$ cat src/rtl/fifo_sync_param_if.sv
// ---------------------------------------------------------------------------
// fifo_sync_param_if
// Handshake/status bundle for fifo_sync_param.
//   master : the producer/consumer side; drives flush, wr_en, wr_data, rd_en
//            and clr_err, and observes data and status.
//   slave  : the FIFO itself; drives rd_data, rd_valid, the occupancy flags,
//            count and the sticky error flags.
// clk and rst are not part of the bundle; they stay plain module ports.
// ---------------------------------------------------------------------------
interface fifo_sync_param_if #(
  parameter int DATA_W = 32,
  parameter int DEPTH  = 64
);
  localparam int ADDR_W = $clog2(DEPTH);

  logic              flush;
  logic              wr_en;
  logic [DATA_W-1:0] wr_data;
  logic              rd_en;
  logic [DATA_W-1:0] rd_data;
  logic              rd_valid;
  logic              full;
  logic              empty;
  logic              almost_full;
  logic              almost_empty;
  logic [ADDR_W:0]   count;
  logic              overflow;
  logic              underflow;
  logic              clr_err;

  modport master (
    output flush, wr_en, wr_data, rd_en, clr_err,
    input  rd_data, rd_valid, full, empty, almost_full, almost_empty,
           count, overflow, underflow
  );

  modport slave (
    input  flush, wr_en, wr_data, rd_en, clr_err,
    output rd_data, rd_valid, full, empty, almost_full, almost_empty,
           count, overflow, underflow
  );
endinterface

$ cat src/rtl/fifo_sync_param.sv
// ---------------------------------------------------------------------------
// fifo_sync_param
// Parametrised single-clock FIFO on a DEPTH x DATA_W register-array RAM.
// Tracks occupancy in a dedicated counter, produces registered full/empty and
// programmable almost flags, supports a synchronous flush and keeps sticky
// overflow/underflow flags.
//
// Ports
//   clk   in  clock, all state changes on the rising edge
//   rst   in  asynchronous active-high reset
//   bus   slave side of fifo_sync_param_if:
//           flush, wr_en, wr_data, rd_en, clr_err      (requests)
//           rd_data, rd_valid                          (1-cycle read latency)
//           full, empty, almost_full, almost_empty     (registered status)
//           count                                      (occupancy 0..DEPTH)
//           overflow, underflow                        (sticky errors)
// ---------------------------------------------------------------------------
module fifo_sync_param #(
  parameter int DATA_W   = 32,
  parameter int DEPTH    = 64,
  parameter int AF_LEVEL = 60,
  parameter int AE_LEVEL = 4
) (
  input  logic                 clk,
  input  logic                 rst,
  fifo_sync_param_if.slave     bus
);
  localparam int ADDR_W = $clog2(DEPTH);
  localparam int CNT_W  = ADDR_W + 1;

  localparam logic [CNT_W-1:0] DEPTH_C = CNT_W'(DEPTH);
  localparam logic [CNT_W-1:0] AF_C    = CNT_W'(AF_LEVEL);
  localparam logic [CNT_W-1:0] AE_C    = CNT_W'(AE_LEVEL);

  // Storage: no reset, so it maps onto plain memory.
  logic [DATA_W-1:0] ram [DEPTH];

  logic [ADDR_W-1:0] wr_ptr_reg, wr_ptr_next;
  logic [ADDR_W-1:0] rd_ptr_reg, rd_ptr_next;
  logic [CNT_W-1:0]  count_reg,  count_next;
  logic [DATA_W-1:0] rd_data_reg;
  logic              rd_valid_reg, rd_valid_next;
  logic              full_reg,  full_next;
  logic              empty_reg, empty_next;
  logic              af_reg,    af_next;
  logic              ae_reg,    ae_next;
  logic              ovf_reg,   ovf_next;
  logic              unf_reg,   unf_next;

  logic              wr_acc;
  logic              rd_acc;

  // Acceptance uses the registered flags (pre-edge state). A write into a
  // full FIFO is taken only when a read frees a slot in the same cycle; a
  // read of an empty FIFO is never taken, so there is no write-to-read bypass.
  always_comb begin
    rd_acc = bus.rd_en & ~empty_reg;
    wr_acc = bus.wr_en & (~full_reg | rd_acc);
  end

  always_comb begin
    wr_ptr_next   = wr_ptr_reg;
    rd_ptr_next   = rd_ptr_reg;
    count_next    = count_reg;
    rd_valid_next = 1'b0;
    ovf_next      = ovf_reg;
    unf_next      = unf_reg;

    if (bus.clr_err) begin
      ovf_next = 1'b0;
      unf_next = 1'b0;
    end

    if (bus.flush) begin
      // Flush drops this cycle's requests without flagging them.
      wr_ptr_next = '0;
      rd_ptr_next = '0;
      count_next  = '0;
    end else begin
      if (wr_acc) wr_ptr_next = wr_ptr_reg + ADDR_W'(1);
      if (rd_acc) begin
        rd_ptr_next   = rd_ptr_reg + ADDR_W'(1);
        rd_valid_next = 1'b1;
      end
      unique case ({wr_acc, rd_acc})
        2'b10:   count_next = count_reg + CNT_W'(1);
        2'b01:   count_next = count_reg - CNT_W'(1);
        default: count_next = count_reg;
      endcase
      // Setting is applied after clearing so a new error wins over clr_err.
      if (bus.wr_en & ~wr_acc) ovf_next = 1'b1;
      if (bus.rd_en & ~rd_acc) unf_next = 1'b1;
    end

    // Status is derived from the next count so the registered flags always
    // agree with the registered count.
    full_next  = (count_next == DEPTH_C);
    empty_next = (count_next == '0);
    af_next    = (count_next >= AF_C);
    ae_next    = (count_next <= AE_C);
  end

  always_ff @(posedge clk) begin
    if (!rst && !bus.flush && wr_acc) begin
      ram[wr_ptr_reg] <= bus.wr_data;
    end
  end

  always_ff @(posedge clk or posedge rst) begin
    if (rst) begin
      wr_ptr_reg   <= '0;
      rd_ptr_reg   <= '0;
      count_reg    <= '0;
      rd_data_reg  <= '0;
      rd_valid_reg <= 1'b0;
      full_reg     <= 1'b0;
      empty_reg    <= 1'b1;
      af_reg       <= 1'b0;
      ae_reg       <= 1'b1;
      ovf_reg      <= 1'b0;
      unf_reg      <= 1'b0;
    end else begin
      wr_ptr_reg   <= wr_ptr_next;
      rd_ptr_reg   <= rd_ptr_next;
      count_reg    <= count_next;
      rd_valid_reg <= rd_valid_next;
      full_reg     <= full_next;
      empty_reg    <= empty_next;
      af_reg       <= af_next;
      ae_reg       <= ae_next;
      ovf_reg      <= ovf_next;
      unf_reg      <= unf_next;
      // rd_data holds its last value unless a read is taken.
      if (!bus.flush && rd_acc) begin
        rd_data_reg <= ram[rd_ptr_reg];
      end
    end
  end

  assign bus.rd_data      = rd_data_reg;
  assign bus.rd_valid     = rd_valid_reg;
  assign bus.full         = full_reg;
  assign bus.empty        = empty_reg;
  assign bus.almost_full  = af_reg;
  assign bus.almost_empty = ae_reg;
  assign bus.count        = count_reg;
  assign bus.overflow     = ovf_reg;
  assign bus.underflow    = unf_reg;

endmodule
$ cat src/flat_wrapper.sv
// flat-port wrapper written by rule: the top's interface ports become plain ports
module fifo_sync_param_flat 
#(
  parameter int DATA_W   = 32,
  parameter int DEPTH    = 64,
  parameter int AF_LEVEL = 60,
  parameter int AE_LEVEL = 4
)
  (clk, rst, bus_flush, bus_wr_en, bus_wr_data, bus_rd_en, bus_clr_err, bus_rd_data, bus_rd_valid, bus_full, bus_empty, bus_almost_full, bus_almost_empty, bus_count, bus_overflow, bus_underflow);
  fifo_sync_param_if #(.DATA_W(DATA_W), .DEPTH(DEPTH)) bus_i ();
  input  logic clk;
  input  logic rst;
  input wire logic [$bits(bus_i.flush)-1:0] bus_flush;
  input wire logic [$bits(bus_i.wr_en)-1:0] bus_wr_en;
  input wire logic [$bits(bus_i.wr_data)-1:0] bus_wr_data;
  input wire logic [$bits(bus_i.rd_en)-1:0] bus_rd_en;
  input wire logic [$bits(bus_i.clr_err)-1:0] bus_clr_err;
  output wire logic [$bits(bus_i.rd_data)-1:0] bus_rd_data;
  output wire logic [$bits(bus_i.rd_valid)-1:0] bus_rd_valid;
  output wire logic [$bits(bus_i.full)-1:0] bus_full;
  output wire logic [$bits(bus_i.empty)-1:0] bus_empty;
  output wire logic [$bits(bus_i.almost_full)-1:0] bus_almost_full;
  output wire logic [$bits(bus_i.almost_empty)-1:0] bus_almost_empty;
  output wire logic [$bits(bus_i.count)-1:0] bus_count;
  output wire logic [$bits(bus_i.overflow)-1:0] bus_overflow;
  output wire logic [$bits(bus_i.underflow)-1:0] bus_underflow;
  assign bus_i.flush = bus_flush;
  assign bus_i.wr_en = bus_wr_en;
  assign bus_i.wr_data = bus_wr_data;
  assign bus_i.rd_en = bus_rd_en;
  assign bus_i.clr_err = bus_clr_err;
  assign bus_rd_data = bus_i.rd_data;
  assign bus_rd_valid = bus_i.rd_valid;
  assign bus_full = bus_i.full;
  assign bus_empty = bus_i.empty;
  assign bus_almost_full = bus_i.almost_full;
  assign bus_almost_empty = bus_i.almost_empty;
  assign bus_count = bus_i.count;
  assign bus_overflow = bus_i.overflow;
  assign bus_underflow = bus_i.underflow;
  fifo_sync_param #(.DATA_W(DATA_W), .DEPTH(DEPTH), .AF_LEVEL(AF_LEVEL), .AE_LEVEL(AE_LEVEL)) u_core (.clk(clk), .rst(rst), .bus(bus_i));
endmodule
$ cat config.mk
export PLATFORM = asap7
export DESIGN_NAME = fifo_sync_param_flat
export DESIGN_NICKNAME = d
export VERILOG_FILES = /design/src/rtl/fifo_sync_param_if.sv /design/src/rtl/fifo_sync_param.sv /design/src/flat_wrapper.sv
export SDC_FILE = /design/constraint.sdc
export NUM_CORES = 2
export LEC_CHECK = 0
export ABC_AREA = 1
export BUFFER_PORTS_ARGS = -buffer_cell BUFx2_ASAP7_75t_R
export CORE_AREA = 1 1 61.2 61.4
export CORNER = BC
export CTS_CLUSTER_DIAMETER = 50
export DETAILED_ROUTE_END_ITERATION = 16
export DIE_AREA = 0 0 62.2 62.4
export PLACE_DENSITY = 0.66
export SYNTH_ARGS = -nofsm -noshare
export SYNTH_HDL_FRONTEND = slang
export SYNTH_SLANG_ARGS = --single-unit
$ cat constraint.sdc
# times in ps, capacitances in fF
create_clock -name clk -period 660 [get_ports clk]
set_input_delay 198 -clock clk [delete_from_list [all_inputs] [get_ports clk]]
set_output_delay 198 -clock clk [all_outputs]
set_load 0.5 [all_outputs]
Yosys cells after proc, flatten, opt, wreduce, memory -nomap -nowiden

Memories as Yosys holds them, arrays and structs flattened. A register that Yosys moved wholly into a read port is not among the register bits.
Cells that the tools add are included.

Add/subtract/negate cells: 4
Reductions and logical operators: 8
Muxes and demuxes: 16
$mul: 0
Order comparisons: 2
Bitwise operators: 9
Eq/ne operators: 3
Divide/modulo/power cells: 0
Shift-type cells: 0

Operators with widths:

| kind                                                           | count |
|---|---|
| 2-to-1 mux 6 bit                                               | 4 |
| case mux 7 bit (2 select lines)                                | 1 |
| adder 6 x 1 -> 6 bit, second input constant                    | 2 |
| 2-to-1 mux 1 bit                                               | 10 |
| adder 7 x 1 -> 7 bit, second input constant                    | 1 |
| equality test 7 bit, second input constant                     | 1 |
| >= comparator 7 x 6 -> 1 bit, second input constant            | 1 |
| less-or-equal comparator 7 x 3 -> 1 bit, second input constant | 1 |
| zero test 7 bit                                                | 1 |
| 2-to-1 mux 7 bit                                               | 1 |
| subtractor 7 x 1 -> 7 bit, second input constant               | 1 |
| bitwise AND 1 bit                                              | 4 |
| NOT 1 bit                                                      | 4 |
| nonzero test 2 bit                                             | 2 |
| logical AND 1 bit                                              | 3 |
| equality test 2 x 1 -> 1 bit, second input constant            | 1 |
| equality test 2 bit, second input constant                     | 1 |
| zero test 1 bit                                                | 2 |
| OR 1 bit                                                       | 1 |

RAM bits: 2,048
Bits of input ports: 38
Word-level logic and storage cells: 53
Register bits after elaboration: 26
Memory bits (read-only): 0
Memories kept: 1
Bits in latches: 0
Output and inout port bits: 46

Memories:

| memory     | depth | width | rd ports | clocked after memory_dff | wr ports | line                  | text |
|---|---|---|---|---|---|---|---|
| u_core.ram | 64    | 32    | 1        | 1                        | 1        | fifo_sync_param.sv:36 | `logic [DATA_W-1:0] ram [DEPTH];` |

Logic depth before layout (Yosys ltp)

Word-level depth: 8
Gate-level depth with buffers: 13
Mapped depth without buffers: 13

Least setup slack after synthesis

No wires, ideal clock.

Path kind: input to register
Start: input rst
End: memory u_core.ram[11][14]
Path slack: 158.2 ps
Data required time: 644.9 ps
Path buffers: 3
Library setup time: 15.1 ps
Arrival time: 486.8 ps
Cell stages on the path: 9
Cell sequence: INVx1 -> AND3x1 -> BUFx6f -> AND3x1 -> BUFx6f -> NAND2x2 -> BUFx6f -> NAND2x1 -> OA21x2

Cells in the longest elaborated chain, start to end: 5

RTL lines:

| element                                | line                   | text |
|---|---|---|
| start, declared                        | flat_wrapper.sv:12     | `input logic rst;` |
| zero test 1 bit                        | fifo_sync_param.sv:104 | `if (!rst && !bus.flush && wr_acc) begin` |
| logical AND 1 bit (2 in series)        | fifo_sync_param.sv:104 |  |
| 2-to-1 mux 1 bit                       | fifo_sync_param.sv:104 |  |
| 2-to-1 mux 1 bit (not written as such) | fifo_sync_param.sv:105 | `ram[wr_ptr_reg] <= bus.wr_data;` |
| end, declared                          | fifo_sync_param.sv:36  |  |

Every way passes these cells.

Worst setup path in the final report

Start: input bus_rd_en
End: memory u_core.ram[30][9]

Cells in the longest elaborated chain, start to end: 6

RTL lines:

| element                                | line                   | text |
|---|---|---|
| start, declared                        | flat_wrapper.sv:16     | `input wire logic [$bits(bus_i.rd_en)-1:0] bus_rd_en;` |
| bitwise AND 1 bit                      | fifo_sync_param.sv:57  | `rd_acc = bus.rd_en & ~empty_reg;` |
| OR 1 bit                               | fifo_sync_param.sv:58  | `wr_acc = bus.wr_en & (~full_reg \| rd_acc);` |
| bitwise AND 1 bit                      | fifo_sync_param.sv:58  |  |
| logical AND 1 bit                      | fifo_sync_param.sv:104 |  |
| 2-to-1 mux 1 bit                       | fifo_sync_param.sv:104 |  |
| 2-to-1 mux 1 bit (not written as such) | fifo_sync_param.sv:105 |  |

Every way passes these cells.

==> reports/qor.yml <==
outcome:
  status: "finished, violations left"
  violations: "max-slew violations"
clock_network:
  cts_made_buffers: 110
  path_clk_slew_ps: 17
  post-cts-setup-buffers: 0
  cts_num_sinks: 2106
  clock_latency_ps: 107
  clockBufferDepth: 4
  cts_tree: "done"
  cts_resized: 0
  postCtsHoldBufs: 0
  htree_levels: 3
  root_buffer: "BUFx16f"
setup_path:
  cp_slowest_cell: "AND3x1"
  crit_chain: "BUFx2 -> NAND2x2 -> INVx3 -> OA21x2 -> AND3x1 -> AND3x1 -> NAND2x2 -> BUFx6f -> BUFx16f -> NAND2x1 -> OA21x2"
  arrival_ps: 610
  critPathMaxStageDelay_ps: 77
  startpoint_type: "input port"
  critPathKind: "in2reg"
  cp_max_fo: 30
  cp-end-kind: "flop"
  cp.required_ps: 749
  reg2reg_slack_ps: 172
timing:
  rsz0062_at_grt: "false"
  hold_viol_final: 0
  tightest_slew_ps: 329.2
  period_share: 0.7892
  relSlewSlack: -0.02888
  setup_violations: 0
  fin_tns_setup_ps: 0
  finalMaxSlewViolations: 22
  max_freq_mhz: 1920
  period_minus_slack_ps: 520.9
  fin_worst_skew_ps: 15.27
pwr:
  combPwrFrac: 0.207
  ir_drop_mv: 3.636
  p_sw_mw: 3.377
  seqPwrFrac: 0.418
  p_per_area_nw_per_um2: 8248
  swShare: 0.2769
  p_int_mw: 8.815
  leakage_nw: 1047
  clkPwrFrac: 0.375
  total_power_mw: 12.19
layout:
  fin_cells: 11217
  nNetsFinal: 10498
  drive_gt1_frac: 0.1956
  final_common_cell: "AO21x1"
  largest_reg_flops: 2048
  syn_to_final_growth_pct: 2.424
  n_antenna_cell: 0
  final_cell_mix: "AO21x1 (2069), DFFHQNx1 (2048), NOR2x1 (1605)"
  finalInstanceArea_um2: 1478
floorplan:
  core_um2: 3622
  die_h_um: 62.40
  die_area_um2: 3881
  die_x_um: 62.20
  rows: 223
  io_pins: 84
  initial_core_util: 0.3985
routing:
  postRouteWirelength_um: 39360
  first_iter_violations: 2156
  vias: 99591
  drcViolationCount: 0
  drt_first_pass_iters: 4
  ant_nets: 0
  post_drt_wl_per_cell_um: 3.509
  vias_per_cell: 8.879
placed_design:
  hpwlAfterDp_um: 23860
  gp_congestion: 0.5811
  placement.io_buffers: 83
  placed_cells: 11015
  dpl_cell_area_um2: 1413
synth:
  syn_area_um2: 1443
  ys_async_sr_fraction: 0.02754
  synth_cell_type_count: 41
  yosys_warnings: 1
  syn_inst: 10945
  ys_ff_latch: 2106
  yosysSeqAreaShare: 0.4290
  synth_top_flop_cell: "DFFHQNx1"
  syn_area_per_cell_um2: 0.1319
global_route:
  grt_pass1_wl_um: 55670
  grt_pass1_vias: 85594
  grt_usage: 0.1171
  grt_max_degree: 159
  overflow: 0
hold_path:
  min_path_type: "reg2reg"
run:
  maxCapViolCount: 0
-- synthesized netlist by cell type (all sizes together) (17+ instances only) --
library cell	instances	area (um^2)
BUF	1039	90.53
OR4	33	3.368
INV	290	12.74
DFFHQN	2048	597.2
AO221	37	5.395
NOR2	1632	144.2
AO21	2069	181.0
AOI21	435	50.74
AND3	60	5.365
DFFASRHQN	58	21.99
NAND2	1266	113.2
OAI21	485	56.57
OA21	1313	134.0
OAI22	23	3.353
OA22	60	8.748
AOI22	17	2.479
AOI221	24	4.899
-- per-stage QoR --
step	setup slack (ps)	utilization	hold slack, ps
after floorplan	158.2	-	43.05
after global placement	67.46	0.3901	44.01
after detailed placement	48.42	0.3901	43.99
after CTS	169.5	0.4079	44.61
after global routing	147.1	0.4082	45.23
final	139.1	0.4082	44.49
-- power groups by stage --
stage | logic (mW) | registers (mW) | clock network, mW
floorplan | 2.06 | 5.27 | 0
detailed placement | 2.47 | 5.28 | 0
finish | 2.53 | 5.10 | 4.57
global route | 2.61 | 5.10 | 4.70
CTS | 2.48 | 5.11 | 4.57
global placement | 2.46 | 5.28 | 0
-- per-layer routing --
layer	global-route usage	up-vias	wire length, um
M2	0.2809	56989	14840
M5	0.01704	10	853
M3	0.2413	6670	19070
M7	0	-	0
M6	0	0	6
M4	0.02927	509	4592
M1	-	35413	-
-- worst paths after layout --
kind                                      startpoint                      to  cells past startpoint
worst max register to register  u_core.rd_ptr_reg[2]  u_core.bus.rd_data[31]                      7
max in group asynchronous                        rst  u_core.bus.rd_data[31]                      3
worst min register to register     u_core.ram[24][2]       u_core.ram[24][2]                      2
min in group asynchronous                        rst    u_core.bus.underflow                      2
worst min-delay path               u_core.ram[24][2]       u_core.ram[24][2]                      2
worst max-delay path                       bus_rd_en       u_core.ram[30][9]                     11
-- critical path, delay by kind of cell --
kind                   cells  cell delay (ps)
AOI/OAI and AO/OA          2               45
buffers and inverters      4               72
and+or+nand+nor            5              202
-- cell families after synthesis --
kind of cell,Yosys count,synth area share
AO/OA/AOI/OAI,4473,0.3108
XOR/XNOR,6,0.0006667
adder cells (fa/ha/maj),1,0.0001414
buffers and inverters,1329,0.07155
flip-flops,2106,0.4290
other,1,0.00003030
AND/OR/NAND/NOR,3029,0.1878
-- layout make-up --
type | instances | area (um^2)
inverter | 290 | 12.98
timing repair buffer | 384 | 38.56
clock inverter | 26 | 3.645
tie | 58 | 2.537
multi-input combinational | 7509 | 721.2
sequential | 2106 | 619.2
clock buffer | 173 | 60.67
tap | 671 | 19.57
fill | 16145 | 2144
(Power assumes the default switching activity.)
